===== src/rtl/accum_seq_if.sv =====
// accum_seq_if: job request and issue/framing bus of the accumulator sequencer
interface accum_seq_if #(
  parameter int VEC_ADDRW = 9,
  parameter int MAT_ADDRW = 9
);
  logic                 start;
  logic [VEC_ADDRW-1:0] vec_base;
  logic [MAT_ADDRW-1:0] mat_base;
  logic [VEC_ADDRW-1:0] num_cols;
  logic [MAT_ADDRW-1:0] num_rows;
  logic [VEC_ADDRW-1:0] vec_raddr;
  logic [MAT_ADDRW-1:0] mat_raddr;
  logic                 ovalid;
  logic                 first;
  logic                 last;
  logic                 busy;
  logic                 done;
  logic                 err;
  modport master (
    output start, vec_base, mat_base, num_cols, num_rows,
    input  vec_raddr, mat_raddr, ovalid, first, last, busy, done, err
  );
  modport slave (
    input  start, vec_base, mat_base, num_cols, num_rows,
    output vec_raddr, mat_raddr, ovalid, first, last, busy, done, err
  );
endinterface


===== src/rtl/accum_seq.sv =====
// accum_seq: issues vector/matrix read addresses and latency-aligned dot-product framing.
// Optional ACCUM_SEQ_ZERO_CHK_EN rejects jobs with a zero row or column count.
module accum_seq #(
  parameter int VEC_ADDRW = 9,
  parameter int MAT_ADDRW = 9,
  parameter int MEM_LAT   = 2
) (
  input logic        clk,
  input logic        rst,
  accum_seq_if.slave s
);
  localparam int DW = $clog2(MEM_LAT) + 1;
  typedef enum logic [1:0] {IDLE, ISSUE, DRAIN} state_t;
  state_t st;
  logic [VEC_ADDRW-1:0] vb, ncm1, c, c_nx, vaddr;
  logic [MAT_ADDRW-1:0] nrm1, r, maddr;
  logic [DW-1:0] dcnt;
  logic iv, ifst, ilst, busy, done, err;
  logic col_end, job_end, zero;
  logic [2:0] dl [MEM_LAT];
`ifdef ACCUM_SEQ_ZERO_CHK_EN
  assign zero = s.num_cols == '0 || s.num_rows == '0;
`else
  assign zero = 1'b0;
`endif
  assign col_end = c == ncm1;
  assign job_end = col_end && r == nrm1;
  assign c_nx = col_end ? '0 : c + VEC_ADDRW'(1);
  always_ff @(posedge clk) begin
    if (rst) begin
      st <= IDLE;
      vb <= '0;
      ncm1 <= '0;
      nrm1 <= '0;
      c <= '0;
      r <= '0;
      vaddr <= '0;
      maddr <= '0;
      dcnt <= '0;
      iv <= 1'b0;
      ifst <= 1'b0;
      ilst <= 1'b0;
      busy <= 1'b0;
      done <= 1'b0;
      err <= 1'b0;
      for (int i = 0; i < MEM_LAT; i++) dl[i] <= '0;
    end else begin
      done <= 1'b0;
      err <= 1'b0;
      dl[0] <= {iv, ifst, ilst};
      for (int i = 1; i < MEM_LAT; i++) dl[i] <= dl[i-1];
      case (st)
        IDLE: if (s.start) begin
          if (zero) err <= 1'b1;
          else begin
            st <= ISSUE;
            busy <= 1'b1;
            vb <= s.vec_base;
            ncm1 <= s.num_cols - VEC_ADDRW'(1);
            nrm1 <= s.num_rows - MAT_ADDRW'(1);
            c <= '0;
            r <= '0;
            vaddr <= s.vec_base;
            maddr <= s.mat_base;
            iv <= 1'b1;
            ifst <= 1'b1;
            ilst <= s.num_cols == VEC_ADDRW'(1);
          end
        end
        ISSUE: if (job_end) begin
          st <= DRAIN;
          iv <= 1'b0;
          ifst <= 1'b0;
          ilst <= 1'b0;
          dcnt <= '0;
        end else begin
          c <= c_nx;
          if (col_end) r <= r + MAT_ADDRW'(1);
          vaddr <= vb + c_nx;
          maddr <= maddr + MAT_ADDRW'(1);
          ifst <= c_nx == '0;
          ilst <= c_nx == ncm1;
        end
        // Hold until the last issued word has left the delay line.
        DRAIN: if (dcnt == DW'(MEM_LAT - 1)) begin
          st <= IDLE;
          busy <= 1'b0;
          done <= 1'b1;
        end else dcnt <= dcnt + DW'(1);
        default: st <= IDLE;
      endcase
    end
  end
  assign s.vec_raddr = vaddr;
  assign s.mat_raddr = maddr;
  assign s.ovalid = dl[MEM_LAT-1][2];
  assign s.first = dl[MEM_LAT-1][2] & dl[MEM_LAT-1][1];
  assign s.last = dl[MEM_LAT-1][2] & dl[MEM_LAT-1][0];
  assign s.busy = busy;
  assign s.done = done;
  assign s.err = err;
endmodule

===== src/flat_wrapper.sv =====
// flat-port wrapper written by rule: the top's interface ports become plain ports
module accum_seq_flat 
#(
  parameter int VEC_ADDRW = 9,
  parameter int MAT_ADDRW = 9,
  parameter int MEM_LAT   = 2
)
  (clk, rst, s_start, s_vec_base, s_mat_base, s_num_cols, s_num_rows, s_vec_raddr, s_mat_raddr, s_ovalid, s_first, s_last, s_busy, s_done, s_err);
  accum_seq_if #(.VEC_ADDRW(VEC_ADDRW), .MAT_ADDRW(MAT_ADDRW)) s_i ();
  input logic clk;
  input logic rst;
  input wire logic [$bits(s_i.start)-1:0] s_start;
  input wire logic [$bits(s_i.vec_base)-1:0] s_vec_base;
  input wire logic [$bits(s_i.mat_base)-1:0] s_mat_base;
  input wire logic [$bits(s_i.num_cols)-1:0] s_num_cols;
  input wire logic [$bits(s_i.num_rows)-1:0] s_num_rows;
  output wire logic [$bits(s_i.vec_raddr)-1:0] s_vec_raddr;
  output wire logic [$bits(s_i.mat_raddr)-1:0] s_mat_raddr;
  output wire logic [$bits(s_i.ovalid)-1:0] s_ovalid;
  output wire logic [$bits(s_i.first)-1:0] s_first;
  output wire logic [$bits(s_i.last)-1:0] s_last;
  output wire logic [$bits(s_i.busy)-1:0] s_busy;
  output wire logic [$bits(s_i.done)-1:0] s_done;
  output wire logic [$bits(s_i.err)-1:0] s_err;
  assign s_i.start = s_start;
  assign s_i.vec_base = s_vec_base;
  assign s_i.mat_base = s_mat_base;
  assign s_i.num_cols = s_num_cols;
  assign s_i.num_rows = s_num_rows;
  assign s_vec_raddr = s_i.vec_raddr;
  assign s_mat_raddr = s_i.mat_raddr;
  assign s_ovalid = s_i.ovalid;
  assign s_first = s_i.first;
  assign s_last = s_i.last;
  assign s_busy = s_i.busy;
  assign s_done = s_i.done;
  assign s_err = s_i.err;
  accum_seq #(.VEC_ADDRW(VEC_ADDRW), .MAT_ADDRW(MAT_ADDRW), .MEM_LAT(MEM_LAT)) u_core (.clk(clk), .rst(rst), .s(s_i));
endmodule

===== config.mk =====
export PLATFORM = asap7
export DESIGN_NAME = accum_seq_flat
export DESIGN_NICKNAME = d
export VERILOG_FILES = /design/src/rtl/accum_seq_if.sv /design/src/rtl/accum_seq.sv /design/src/flat_wrapper.sv
export SDC_FILE = /design/constraint.sdc
export NUM_CORES = 1
export LEC_CHECK = 0
export ABC_AREA = 0
export CAP_MARGIN = 20
export CELL_PAD_IN_SITES_DETAIL_PLACEMENT = 2
export CELL_PAD_IN_SITES_GLOBAL_PLACEMENT = 2
export CORE_MARGIN = 1
export CORE_UTILIZATION = 40
export CORNER = BC
export DETAILED_ROUTE_END_ITERATION = 10
export DONT_BUFFER_PORTS = 1
export PLACE_DENSITY_LB_ADDON = 0.1
export SYNTH_ARGS = -nofsm -noshare
export SYNTH_HDL_FRONTEND = slang
export SYNTH_SLANG_ARGS = --single-unit

===== constraint.sdc =====
# times in ps, capacitances in fF
create_clock -name clk -period 610 [get_ports clk]
set_input_delay 183 -clock clk [delete_from_list [all_inputs] [get_ports clk]]
set_output_delay 183 -clock clk [all_outputs]
set_load 2 [all_outputs]

# Word level (Yosys, flattened, before mapping)
# Memory sizes are Yosys's and may differ from the RTL's.
# Cells that the tools add are included.
word_totals:
  register_bits: 72
  ramBits: 6
  input_bits: 39
  output_inout_bits: 24
  elab_cells: 91
  n_memories: 1
memory_table:
  columns: ["memory", "depth", "word_bits", "read_ports", "rd_ports_with_merged_regs", "wr", "line", "text"]
  rows:
  - ["u_core.dl", 2, 3, 2, 0, 2, "accum_seq.sv:20", "logic [2:0] dl [MEM_LAT];"]
op_classes:
  n_addsub: 7
  eq_ne: 13
  muxes: 36
  bitwise_logic: 5
  reduce_logical: 15
ops:
  columns: ["operator", "n"]
  rows:
  - ["$mux W9", 9]
  - ["$pmux W9 S2", 4]
  - ["$add A9 B1 Y9 const B", 3]
  - ["$eq A9 B9 Y1", 3]
  - ["$sub A9 B1 Y9 const B", 2]
  - ["$reduce_and A3 Y1", 5]
  - ["$mux W1", 10]
  - ["$mux W2", 5]
  - ["$add A9 B9 Y9", 1]
  - ["$eq A9 B1 Y1 const B", 1]
  - ["$logic_not A9 Y1", 1]
  - ["$pmux W1 S2", 4]
  - ["$mux W3", 2]
  - ["$ne A2 B1 Y1 const B", 3]
  - ["$ne A2 B2 Y1 const B", 3]
  - ["$pmux W2 S3", 1]
  - ["$reduce_bool A2 Y1", 3]
  - ["$eq A2 B1 Y1 const B", 2]
  - ["$pmux W2 S2", 1]
  - ["$reduce_and A2 Y1", 2]
  - ["$reduce_and A4 Y1", 1]
  - ["$add A2 B1 Y2 const B", 1]
  - ["$and A1 B1 Y1", 2]
  - ["$eq A2 B2 Y1 const B", 1]
  - ["other kinds (5)", 6]

# Depth between registers and ports, before layout
# Gate-level depths: netlist of the first run.
depth:
  depth_word: 5
  ltp_mapped: 15
  depth_no_buf: 12

# Worst setup path after synthesis of the first run
# OpenSTA, ideal clock, no wires.
synth_path:
  kind: "flip-flop to flip-flop"
  start: "reg u_core.c[2]"
  end: "reg u_core.vaddr[7], in the netlist u_core.s.vec_raddr[7]"
  setup_time_ps: 10.1
  arrival_time_ps: 362.1
  t_required_ps: 599.9
  slack_ps: 237.8
  stages_incl_launch_ff: 16
  path_buffers: 3
  synth_period_minus_slack_ps: 372.2
  path_cell_list: "DFFHQNx1 > BUFx6f > XNOR2x2 > AND4x1 > BUFx3 > NAND3x1 > BUFx2 > AND2x2 > FAx1 > INVx1 > FAx1 > MAJx2 > OA211x2 > OA31x2 > XNOR2x2 > OA211x2"
synth_via:
  elab_chain_cells: 5
  elab_cells_between_ends: 9
  cone_classes: "add/sub (2); eq/ne (2); mux (3); reduce/logical (2)"
synth_lines:
  columns: ["item", "line", "text"]
  rows:
  - ["start: declaration", "accum_seq.sv:15", "logic [VEC_ADDRW-1:0] vb, ncm1, c, c_nx, vaddr;"]
  - ["start signal: assignment", "accum_seq.sv:77", "c <= c_nx;"]
  - ["$add A9 B1 Y9 or $eq A9 B9 Y1 (tied branches)", "accum_seq.sv:28, accum_seq.sv:26", null]
  - ["$mux W9", "accum_seq.sv:28", "assign c_nx = col_end ? '0 : c + VEC_ADDRW'(1);"]
  - ["$add A9 B9 Y9", "accum_seq.sv:79", "vaddr <= vb + c_nx;"]
  - ["$mux W9", "accum_seq.sv:70", "ISSUE: if (job_end) begin"]
  - ["$pmux W9 S2", "accum_seq.sv:52", "case (st)"]
  - ["end signal: assignment", "accum_seq.sv:63", "vaddr <= s.vec_base;"]
  - ["end signal: assignment", "accum_seq.sv:79", null]
  - ["end: declaration", "accum_seq.sv:15", null]
# Several ways; a longest one is shown, not always the timed one. The select of a mux whose other input is x is not followed.
# A chain may end at the register's enable or synchronous reset.

# Worst setup path after layout of the first run
layout_path:
  start: "reg u_core.c[0]"
  end: "reg u_core.vaddr[1], in the netlist u_core.s.vec_raddr[1]"
# The elaborated chain is that of the path after synthesis.

==> reports/qor.csv, run 1 <==
metric,value,unit
placed insts,606,
H-Tree Depth,3,
DPL Wire Length,1109,µm
CP endpoint kind,register,
fmax,2328,MHz
CTS tree,done,
CTS buffer count,9,
PortBufs,0,
CTS max path bufs,2,
Finished Layout Cells,622,
min-delay worst type,register to register,
Async SR Flop Fraction,0,%
CP max FO,30,
FF-to-FF Start,u_core.c[0]$_SDFFE_PP0P_,
Residual DRC,0,
TritonRoute pass-1 iters,3,
routed len/inst,2.486,µm
Worst Setup SP,u_core.c[0]$_SDFFE_PP0P_,
insertion delay to the later sink of the worst-skew pair,50,ps
GPL Wtd Cong,0.5276,
Post-Syn Area,70.99,µm²
Area Overhead vs Synth,4.292,%
Die H,15.32,µm
peak supply drop,1.685,mV
Vias,4597,
Total GRT Usage,8.319,%
die width,15.32,µm
ranking of synthesized cells by area,"DFFHQNx1 32%, XNOR2x2 7.9%, OA211x2 4.8%, AO21x1 4.2%, NOR2x1 3.8%",
total core area,175.7,µm²
Post-synth top flop,DFFHQNx1,
Util after Layout,42.13,%
hold path start,u_core.dl[0][2]$_SDFF_PP0_,
postcts setup bufs,0,
Fin Setup TNS,0,ps
Syn Nets,580,
Final min period,429.5,ps
Clock Skew,4.021,ps
antenna fix cells,0,
# setup viols final,0,
Max-Cap Viols,0,
"Gates resized, CTS repair",0,
pin count of the biggest net entering global routing,41,
type of the worst setup path,register to register,
total chip power,0.5114,mW
DRT Wirelength,1546,µm
"CTS clk-pin slew, worst paths",21,ps
synth unique cells,43,
"area leader, netlist",DFFHQNx1,
pwr dens,6908,nW/µm²
CTS Root Cell,BUFx4,
#FFs+latches synth,78,
Worst Path Arrival,477,ps
Site Rows,49,
via/cell ratio,7.391,
first-pass GRT wire length,2421,µm
vias in the first global route,4611,
Critical Path RT,657,ps
num ports,63,
Gate Count Post-Synth,539,
Hold Buf Count CTS,0,
Routed Antenna Nets,0,
worst-margin pin slew,182.5,ps
Post-Syn Area per Cell,0.1317,µm²
CTS sink cnt,78,
share of cells above drive strength 1,33.02,%
RSZ-0062 raised after global routing,no,
Setup crit start kind,register,
Final nets,560,
die area,234.7,µm²
outcome,"finished, final reports clean",
grt total ovfl,0,
"Hold Violations, Final",0,
Leakage Power,45.53,nW
iteration-0 DRC count of the detailed router,64,
initial core utilization,40.39,%
fin crit share,70.41,%
normalized max-slew margin,42.98,%
final max-slew violation count,0,
yosys synthesis warning count,1,
register area share after synthesis,32.04,%
Yosys top cell area share,32.04,%
[logic make-up (layout without fill, tap and decap cells)]
logic type | after synthesis | after routing | synth area share (%)
and+or+nand+nor | 166 | 166 | 21.63
AOI/OAI and AO/OA | 159 | 159 | 27.25
xor gates and xnor gates | 51 | 51 | 11.52
DFF | 78 | 78 | 32.04
adders and majority gates | 4 | 4 | 0.9448
buffers and inverters | 80 | 65 | 6.552
other | 1 | 1 | 0.06161
[power by group]
group          internal, mW  leakage, nW  switching [mW]
combinational        0.0529         30.7          0.0585
sequential            0.210         12.7          0.0136
clock                0.0976         2.15          0.0789
[cell usage after synthesis, drive strengths merged (2+ instances only)]
cell type and instances:
DFFHQN 78, INV 48, AO21 36, XNOR2 35, BUF 32, NOR2 31, NAND2 30, OA211 29
OR3 22, AND2 21, AND3 20, AOI21 20, OR2 19, OAI21 16, XOR2 16, OA21 15
AOI211 8, AND4 6, AO32 6, OR4 6, OA22 5, OAI22 5, AO31 4, NOR3 4
OR5 4, AO221 3, AO22 3, NAND3 3, OA31 3, AOI221 2, FA 2, MAJ 2
[layout by cell type (no fill, tap or decap), drive strengths merged, types with 2 or more instances in the layout]
master	instances
BUF	14
OR3	22
DFFHQN	78
OAI22	5
AOI211	8
FA	2
NAND2	30
NOR2	31
OAI21	16
OR5	4
OR4	6
OA21	15
NAND3	3
AND2	21
AOI221	2
AND3	20
AO21	36
AO221	3
AO31	4
XOR2	16
AO22	3
AO32	6
MAJ	2
OA31	3
OA22	5
AOI21	20
AND4	6
OR2	19
INV	50
XNOR2	35
NOR3	4
OA211	29
[sequential cells by signal, summed over array words and instances (netlist names), 2 cells and up]
name and cells:
u_core.vb 9, u_core.st 2, u_core.s.vec_raddr 9, u_core.dcnt 2, u_core.r 9, u_core.dl 6
u_core.s.mat_raddr 9, u_core.ncm1 9, u_core.nrm1 9, u_core.c 9
[final timing paths]
path	slack (ps)	depth (start not counted)	to
setup / recovery	181	8	u_core.s.vec_raddr[1]$_SDFFE_PP0P_
hold reg to reg	33	1	u_core.dl[0][5]$_SDFF_PP0_
setup reg to reg	181	8	u_core.s.vec_raddr[1]$_SDFFE_PP0P_
hold / removal	33	1	u_core.dl[0][5]$_SDFF_PP0_
[metrics by stage]
| stage | hold WS (ps) | worst slack, ps | instance area (µm²) |
|---|---|---|---|
| after floorplan | 32.84 | 237.8 | 70.99 |
| after global placement | 32.71 | 184.0 | 71.38 |
| after detailed placement | 33.03 | 179.9 | 71.38 |
| after CTS | 32.80 | 184.4 | 74.04 |
| after global routing | 33.61 | 169.5 | 74.04 |
| final | 32.98 | 180.5 | 74.04 |
[layout make-up]
class	count	area, µm²
fillers	1033	101.7
multi-input cells	380	43.55
flip-flops and latches	78	22.74
well taps	98	2.858
clock buffers	13	2.143
inverters	48	2.100
clock inverters	3	0.5103
repair buffers	1	0.08748
tie cells	1	0.04374
[layer usage]
metal / routed length (µm) / GRT usage [%]
M5: 49 / 2.651
M4: 95 / 2.601
M2: 676 / 18.58
M7: 0 / 0
M6: 0 / 0
M3: 725 / 16.67
[critical path, cell delays in order (launching register included)]
cell	delay, ps
DFFHQNx1	75
XNOR2x2	33
AND4x1	42
AND3x1	50
AO21x1	48
NAND2x1	80
OA211x2	60
AO21x1	17
AND2x2	14
(Power assumes the default switching activity.)
==> inputs of run 2 (changes only) <==
Settings changed: ABC_AREA 0 to 1, CORE_UTILIZATION 40 to 37.
Clock period 610 ps to 380 ps, I/O delays scaled along.
==> run 2 against run 1 <==
  * Highest routed layer unchanged
  * Cell area decreased by 1.0%
  * Sequential power increased by 62%
  * Clock power rose by 72%
  * Via count decreased by 3.4%
  * Synthesized area fell by 3.8%
  * Largest power group unchanged
  * Maximum frequency grew 25%
  * Core utilization fell by 2.1 points
==> reports/qor.csv, run 2 <==
metric,value,unit
crit path to,u_core.s.vec_raddr[7]$_SDFFE_PP0P_,
Vias,4441,
Final min period,343.2,ps
Final nets,580,
Gate Count Post-Synth,542,
most frequent cells in the layout,"87 x INVx1, 78 x DFFHQNx1, 60 x NOR2x1, 32 x NAND2x1, 30 x XOR2x2",
FF-to-FF setup slack,37,ps
Syn Nets,583,
DRT Wirelength,1486,µm
Post-synth top flop,DFFHQNx1,
die width,15.58,µm
DR WL M3,715,µm
Yosys top cell area share,33.31,%
hold path start,u_core.dl[0][1]$_SDFF_PP0_,
Async SR Flop Fraction,0,%
synth unique cells,39,
vias in the first global route,4538,
CTS sink cnt,78,
ranking of synthesized cells by area,"DFFHQNx1 33%, NOR2x1 7.7%, XOR2x2 7.0%, INVx1 5.6%, AO22x1 4.2%",
outcome,"finished, final reports clean",
Worst Path Arrival,384,ps
TritonRoute pass-1 iters,4,
normalized max-slew margin,74.55,%
# setup viols final,0,
CTS Root Cell,BUFx4,
via/cell ratio,6.896,
Fin Setup TNS,0,ps
die area,242.9,µm²
"Hold Violations, Final",0,
share of cells above drive strength 1,26.47,%
Leakage Power,43.72,nW
CTS tree,done,
"Slowest-stage cell, CP",DFFHQNx1,
crit-path cells,"XOR2x2, NOR2x1, AND2x2, INVx3, NOR2x2, NOR2x1, AND2x2, FAx1, INVx1, FAx1, INVx1, NAND3x1, AOI21x1, AOI21x1, AND2x2, OAI21x1, AOI21x1",
Post-Syn Area,68.28,µm²
placed insts,628,
M2 WL,637,µm
min-delay worst type,register to register,
yosys synthesis warning count,1,
Setup crit start kind,register,
H-Tree Depth,3,
postcts setup bufs,0,
FF-to-FF Start,u_core.c[4]$_SDFFE_PP0P_,
iteration-0 DRC count of the detailed router,67,
final max-slew violation count,0,
Area Overhead vs Synth,7.346,%
Finished Layout Cells,644,
hold_ws,31.24,ps
"slowest stage delay, CP",56,ps
dominant cell by count in the synthesized netlist,INVx1,
antenna fix cells,0,
total chip power,0.8870,mW
fin crit share,90.32,%
first-pass GRT wire length,2340,µm
Site Rows,50,
insertion delay to the later sink of the worst-skew pair,50,ps
peak supply drop,2.408,mV
uppermost layer routed,M5,
largest family of logic cells by synthesized area,compound AO/OA/AOI/OAI gates,
Max-Cap Viols,0,
Total GRT Usage,7.691,%
grt total ovfl,0,
pin count of the biggest net entering global routing,25,
R2R cell count,17,
Routed Antenna Nets,0,
fmax,2914,MHz
"commonest non-fill, non-tap cell in the layout",INVx1,
RSZ-0062 raised after global routing,no,
PortBufs,0,
Worst Setup SP,u_core.c[4]$_SDFFE_PP0P_,
CTS buffer count,9,
worst-margin pin slew,81.43,ps
DPL Wire Length,1138,µm
Residual DRC,0,
Clock Skew,3.962,ps
total core area,183.0,µm²
"area leader, netlist",DFFHQNx1,
simple logic cell fraction of the synthesized area,22.68,%
M4 wire length,89,µm
routed len/inst,2.307,µm
xor/xnor cell area share of the yosys netlist,11.06,%
initial core utilization,37.31,%
"Gates resized, CTS repair",0,
#FFs+latches synth,78,
worst r2r dst,u_core.s.vec_raddr[7]$_SDFFE_PP0P_,
adder-cell share of the synthesized area,0.7901,%
GPL Wtd Cong,0.5577,
Synth top cells by count,"87 x INVx1, 78 x DFFHQNx1, 60 x NOR2x1",
Die H,15.58,µm
Compound-Gate Fraction of Synth Area,23.79,%
"CTS clk-pin slew, worst paths",22,ps
register area share after synthesis,33.31,%
CTS max path bufs,2,
Post-Syn Area per Cell,0.1260,µm²
pwr dens,12100,nW/µm²
Critical Path RT,420,ps
CP endpoint kind,register,
CP max FO,7,
num ports,63,
type of the worst setup path,register to register,
Hold Buf Count CTS,0,
[run 2: cell count changes after synthesis, moves of 7 or more]
cell	change
AO21x1	-7
AO22x1	+19
AOI21x1	-7
BUFx2	-7
INVx1	+39
NOR2x1	+29
OA211x2	-14
OA21x2	+11
OR2x2	-18
OR3x1	-19
XNOR2x2	-19
XOR2x2	+14
[run 2: cell families (layout without fill, tap and decap cells)]
kind of cell               count (synthesis)  after routing
xor gates and xnor gates                  47             47
adders and majority gates                  3              3
DFF                                       78             78
other                                      1              1
AOI/OAI and AO/OA                        140            140
and+or+nand+nor                          161            161
buffers and inverters                    112            114
[run 2: cell type report]
class                   instances  area, µm²
fillers                      1131      109.7
well taps                     100      2.916
multi-input cells             351      39.82
tie cells                       1    0.04374
flip-flops and latches         78      22.74
clock buffers                  12      2.231
clock inverters                 4     0.8311
inverters                      90      4.010
repair buffers                  8     0.6998
[run 2: stage by stage]
stage | instance area, µm² | util, % | setup WS, ps
2_1_floorplan | 68.28 | - | 46.67
3_3_place_gp | 70.23 | 38.38 | 38.61
3_5_place_dp | 70.23 | 38.38 | 33.76
4_1_cts | 73.29 | 40.06 | 36.19
5_1_grt | 73.29 | 40.06 | 22.04
6_report | 73.29 | 40.06 | 36.78
[run 2: worst max-delay path: cells and delay by family (launching register included)]
kind	cells	cell delay (ps)
XOR/XNOR	1	29
adder cells (fa/ha/maj)	2	52
AND/OR/NAND/NOR	7	117
AO/OA/AOI/OAI	4	41
buffers and inverters	3	37
flip-flops	1	56
[run 2: layer usage]
layer,vias to the layer above,GRT usage [%]
M7,-,0
M5,0,2.578
M3,143,15.66
M2,2501,17.27
M4,34,1.900
M6,0,0
M1,1763,-
[run 2: worst min path at each step]
stage / to / slack (ps) / cells past startpoint
final: u_core.dl[0][4]$_SDFF_PP0_ / 31 / 1
after global routing: u_core.dl[0][4]$_SDFF_PP0_ / 33 / 1
after global placement: u_core.dl[0][5]$_SDFF_PP0_ / 33 / 1
after CTS: u_core.dl[0][4]$_SDFF_PP0_ / 32 / 1
after floorplan: u_core.dl[0][3]$_SDFF_PP0_ / 33 / 1
after detailed placement: u_core.dl[0][5]$_SDFF_PP0_ / 33 / 1
[run 2: power breakdown]
group / total [mW] / switching, mW / internal [mW]
Combinational: 0.222 / 0.120 / 0.102
Sequential: 0.362 / 0.0198 / 0.342
Clock: 0.303 / 0.133 / 0.170
==> inputs of run 3 (changes only) <==
--- a/config.mk
+++ b/config.mk
@@ -10,5 +10,4 @@
 export CELL_PAD_IN_SITES_DETAIL_PLACEMENT = 2
 export CELL_PAD_IN_SITES_GLOBAL_PLACEMENT = 2
-export CORE_MARGIN = 1
 export CORE_UTILIZATION = 37
 export CORNER = BC
@@ -16,4 +15,5 @@
 export DONT_BUFFER_PORTS = 1
 export PLACE_DENSITY_LB_ADDON = 0.1
+export REMOVE_ABC_BUFFERS = 1
 export SYNTH_ARGS = -nofsm -noshare
 export SYNTH_HDL_FRONTEND = slang
==> constraint.sdc (replaced) <==
# times in ps, capacitances in fF
create_clock -name clk -period 380 [get_ports clk]
set_input_delay 114 -clock clk [delete_from_list [all_inputs] [get_ports clk]]
set_output_delay 114 -clock clk [all_outputs]
set_load 10 [all_outputs]
==> run 3 against run 2 <==
  * Clock skew up 0.20 ps
  * Hold slack better by 2.1 ps
  * Via count unchanged
  * Setup slack worse by 1.1 ps
  * Largest cell class unchanged
  * Critical path type unchanged
  * Flip-flop and latch count unchanged
  * Highest routed layer unchanged
  * First-iteration DRC count up 4.5%
  * Final cell count down 0.16%
  * Wire length up 0.34%
  * Largest power group unchanged
==> reports/qor.csv, run 3 (synthesized netlist as in run 2, its figures left out) <==
metric,value,unit
"slowest stage delay, CP",54,ps
die area,242.9,µm²
iteration-0 DRC count of the detailed router,70,
Clock Skew,4.161,ps
Critical Path RT,419,ps
CP max FO,7,
H-Tree Depth,3,
die width,15.58,µm
Area Overhead vs Synth,5.104,%
GPL Wtd Cong,0.5488,
"CTS clk-pin slew, worst paths",19,ps
TritonRoute pass-1 iters,4,
vias in the first global route,4505,
final max-slew violation count,0,
fin crit share,90.62,%
crit-path cells,"XOR2x2, NOR2x1, AND2x2, INVx3, NOR2x2, NOR2x1, AND2x2, FAx1, INVx1, FAx1, INVx1, NAND3x1, AOI21x1, AOI21x1, AND2x2, OAI21x1, AOI21x1",
initial core utilization,37.31,%
"Gates resized, CTS repair",0,
Max-Cap Viols,0,
CTS buffer count,9,
Final min period,344.4,ps
worst-margin pin slew,110.3,ps
DPL Wire Length,1114,µm
insertion delay to the later sink of the worst-skew pair,50,ps
Site Rows,50,
# setup viols final,0,
CP endpoint kind,register,
grt total ovfl,0,
Total GRT Usage,7.637,%
routed len/inst,2.319,µm
min-delay worst type,register to register,
first-pass GRT wire length,2313,µm
DRT Wirelength,1491,µm
PortBufs,0,
share of cells above drive strength 1,26.34,%
Residual DRC,0,
via/cell ratio,6.907,
peak supply drop,2.246,mV
total chip power,0.8155,mW
Final nets,579,
Fin Setup TNS,0,ps
Vias,4441,
Hold Buf Count CTS,0,
CTS max path bufs,2,
total core area,183.0,µm²
num ports,63,
"commonest non-fill, non-tap cell in the layout",INVx1,
fmax,2904,MHz
Leakage Power,42.45,nW
pwr dens,11360,nW/µm²
Worst Path Arrival,383,ps
"CP delay by family, top",simple AND/OR/NAND/NOR gates,
postcts setup bufs,0,
normalized max-slew margin,65.52,%
CTS sink cnt,78,
most frequent cells in the layout,"87 x INVx1, 78 x DFFHQNx1, 60 x NOR2x1, 32 x NAND2x1, 30 x XOR2x2",
CTS Root Cell,BUFx4,
Final Cell Area,71.76,µm²
pin count of the biggest net entering global routing,30,
type of the worst setup path,register to register,
"Slowest-stage cell, CP",DFFHQNx1,
Routed Antenna Nets,0,
Placed Area,70.14,µm²
"Hold Violations, Final",0,
Setup crit start kind,register,
RSZ-0062 raised after global routing,no,
Worst Path Buf+Inv,3,
Die H,15.58,µm
antenna fix cells,0,
CTS tree,done,
outcome,"finished, final reports clean",
-- run 3: cell types whose count changed in the layout (fill, tap and decap cells not counted) --
cell / before / now
BUFx24: 3 / 0
INVx5: 0 / 2
BUFx3: 8 / 7
CKINVDCx5p33: 2 / 0
INVx6: 1 / 0
BUFx4f: 0 / 3
INVx3: 3 / 4
-- run 3: cell type report --
class	instances	area [µm²]
inverters	90	4.010
clock inverters	4	0.3499
fillers	1121	111.2
clock buffers	12	1.268
multi-input cells	351	39.82
flip-flops and latches	78	22.74
repair buffers	7	0.6124
well taps	100	2.916
tie cells	1	0.04374
-- run 3: final timing paths --
check / start / end / slack (ps) / cells past startpoint
max: u_core.c[4]$_SDFFE_PP0P_ / u_core.s.vec_raddr[7]$_SDFFE_PP0P_ / 36 / 17
min: u_core.dl[0][0]$_SDFF_PP0_ / u_core.dl[0][3]$_SDFF_PP0_ / 33 / 1
min reg2reg: u_core.dl[0][0]$_SDFF_PP0_ / u_core.dl[0][3]$_SDFF_PP0_ / 33 / 1
max reg2reg: u_core.c[4]$_SDFFE_PP0P_ / u_core.s.vec_raddr[7]$_SDFFE_PP0P_ / 36 / 17
-- run 3: where the power goes --
| group | internal [mW] | switching (mW) | total, mW |
|---|---|---|---|
| logic | 0.102 | 0.148 | 0.250 |
| clock network | 0.0825 | 0.120 | 0.203 |
| registers | 0.343 | 0.0200 | 0.363 |
-- run 3: worst register-to-register path, stage delays in order, from the launching register on --
cell	delay, ps
DFFHQNx1	54
XOR2x2	29
NOR2x1	8
AND2x2	16
INVx3	9
NOR2x2	19
NOR2x1	20
AND2x2	22
FAx1	28
INVx1	15
FAx1	24
INVx1	13
NAND3x1	17
AOI21x1	13
AOI21x1	14
AND2x2	17
OAI21x1	8
AOI21x1	9
-- run 3: per-stage QoR --
stage          hold WS [ps]  utilization [%]  instances  worst slack, ps
3_5_place_dp          33.16            38.33        627            34.80
3_3_place_gp          33.04            38.33        627            41.35
2_1_floorplan         32.41                -        520            43.41
6_report              33.31            39.22        643            35.63
4_1_cts               33.56            39.22        643            34.65
5_1_grt               34.34            39.22        643            18.67
-- run 3: routing by layer --
| layer | wire length, µm | global-route usage (%) | vias up |
|---|---|---|---|
| M4 | 89 | 2.109 | 41 |
| M1 | - | - | 1760 |
| M7 | 0 | 0 | - |
| M5 | 62 | 3.030 | 0 |
| M3 | 706 | 15.27 | 134 |
| M2 | 633 | 16.86 | 2506 |
| M6 | 0 | 0 | 0 |
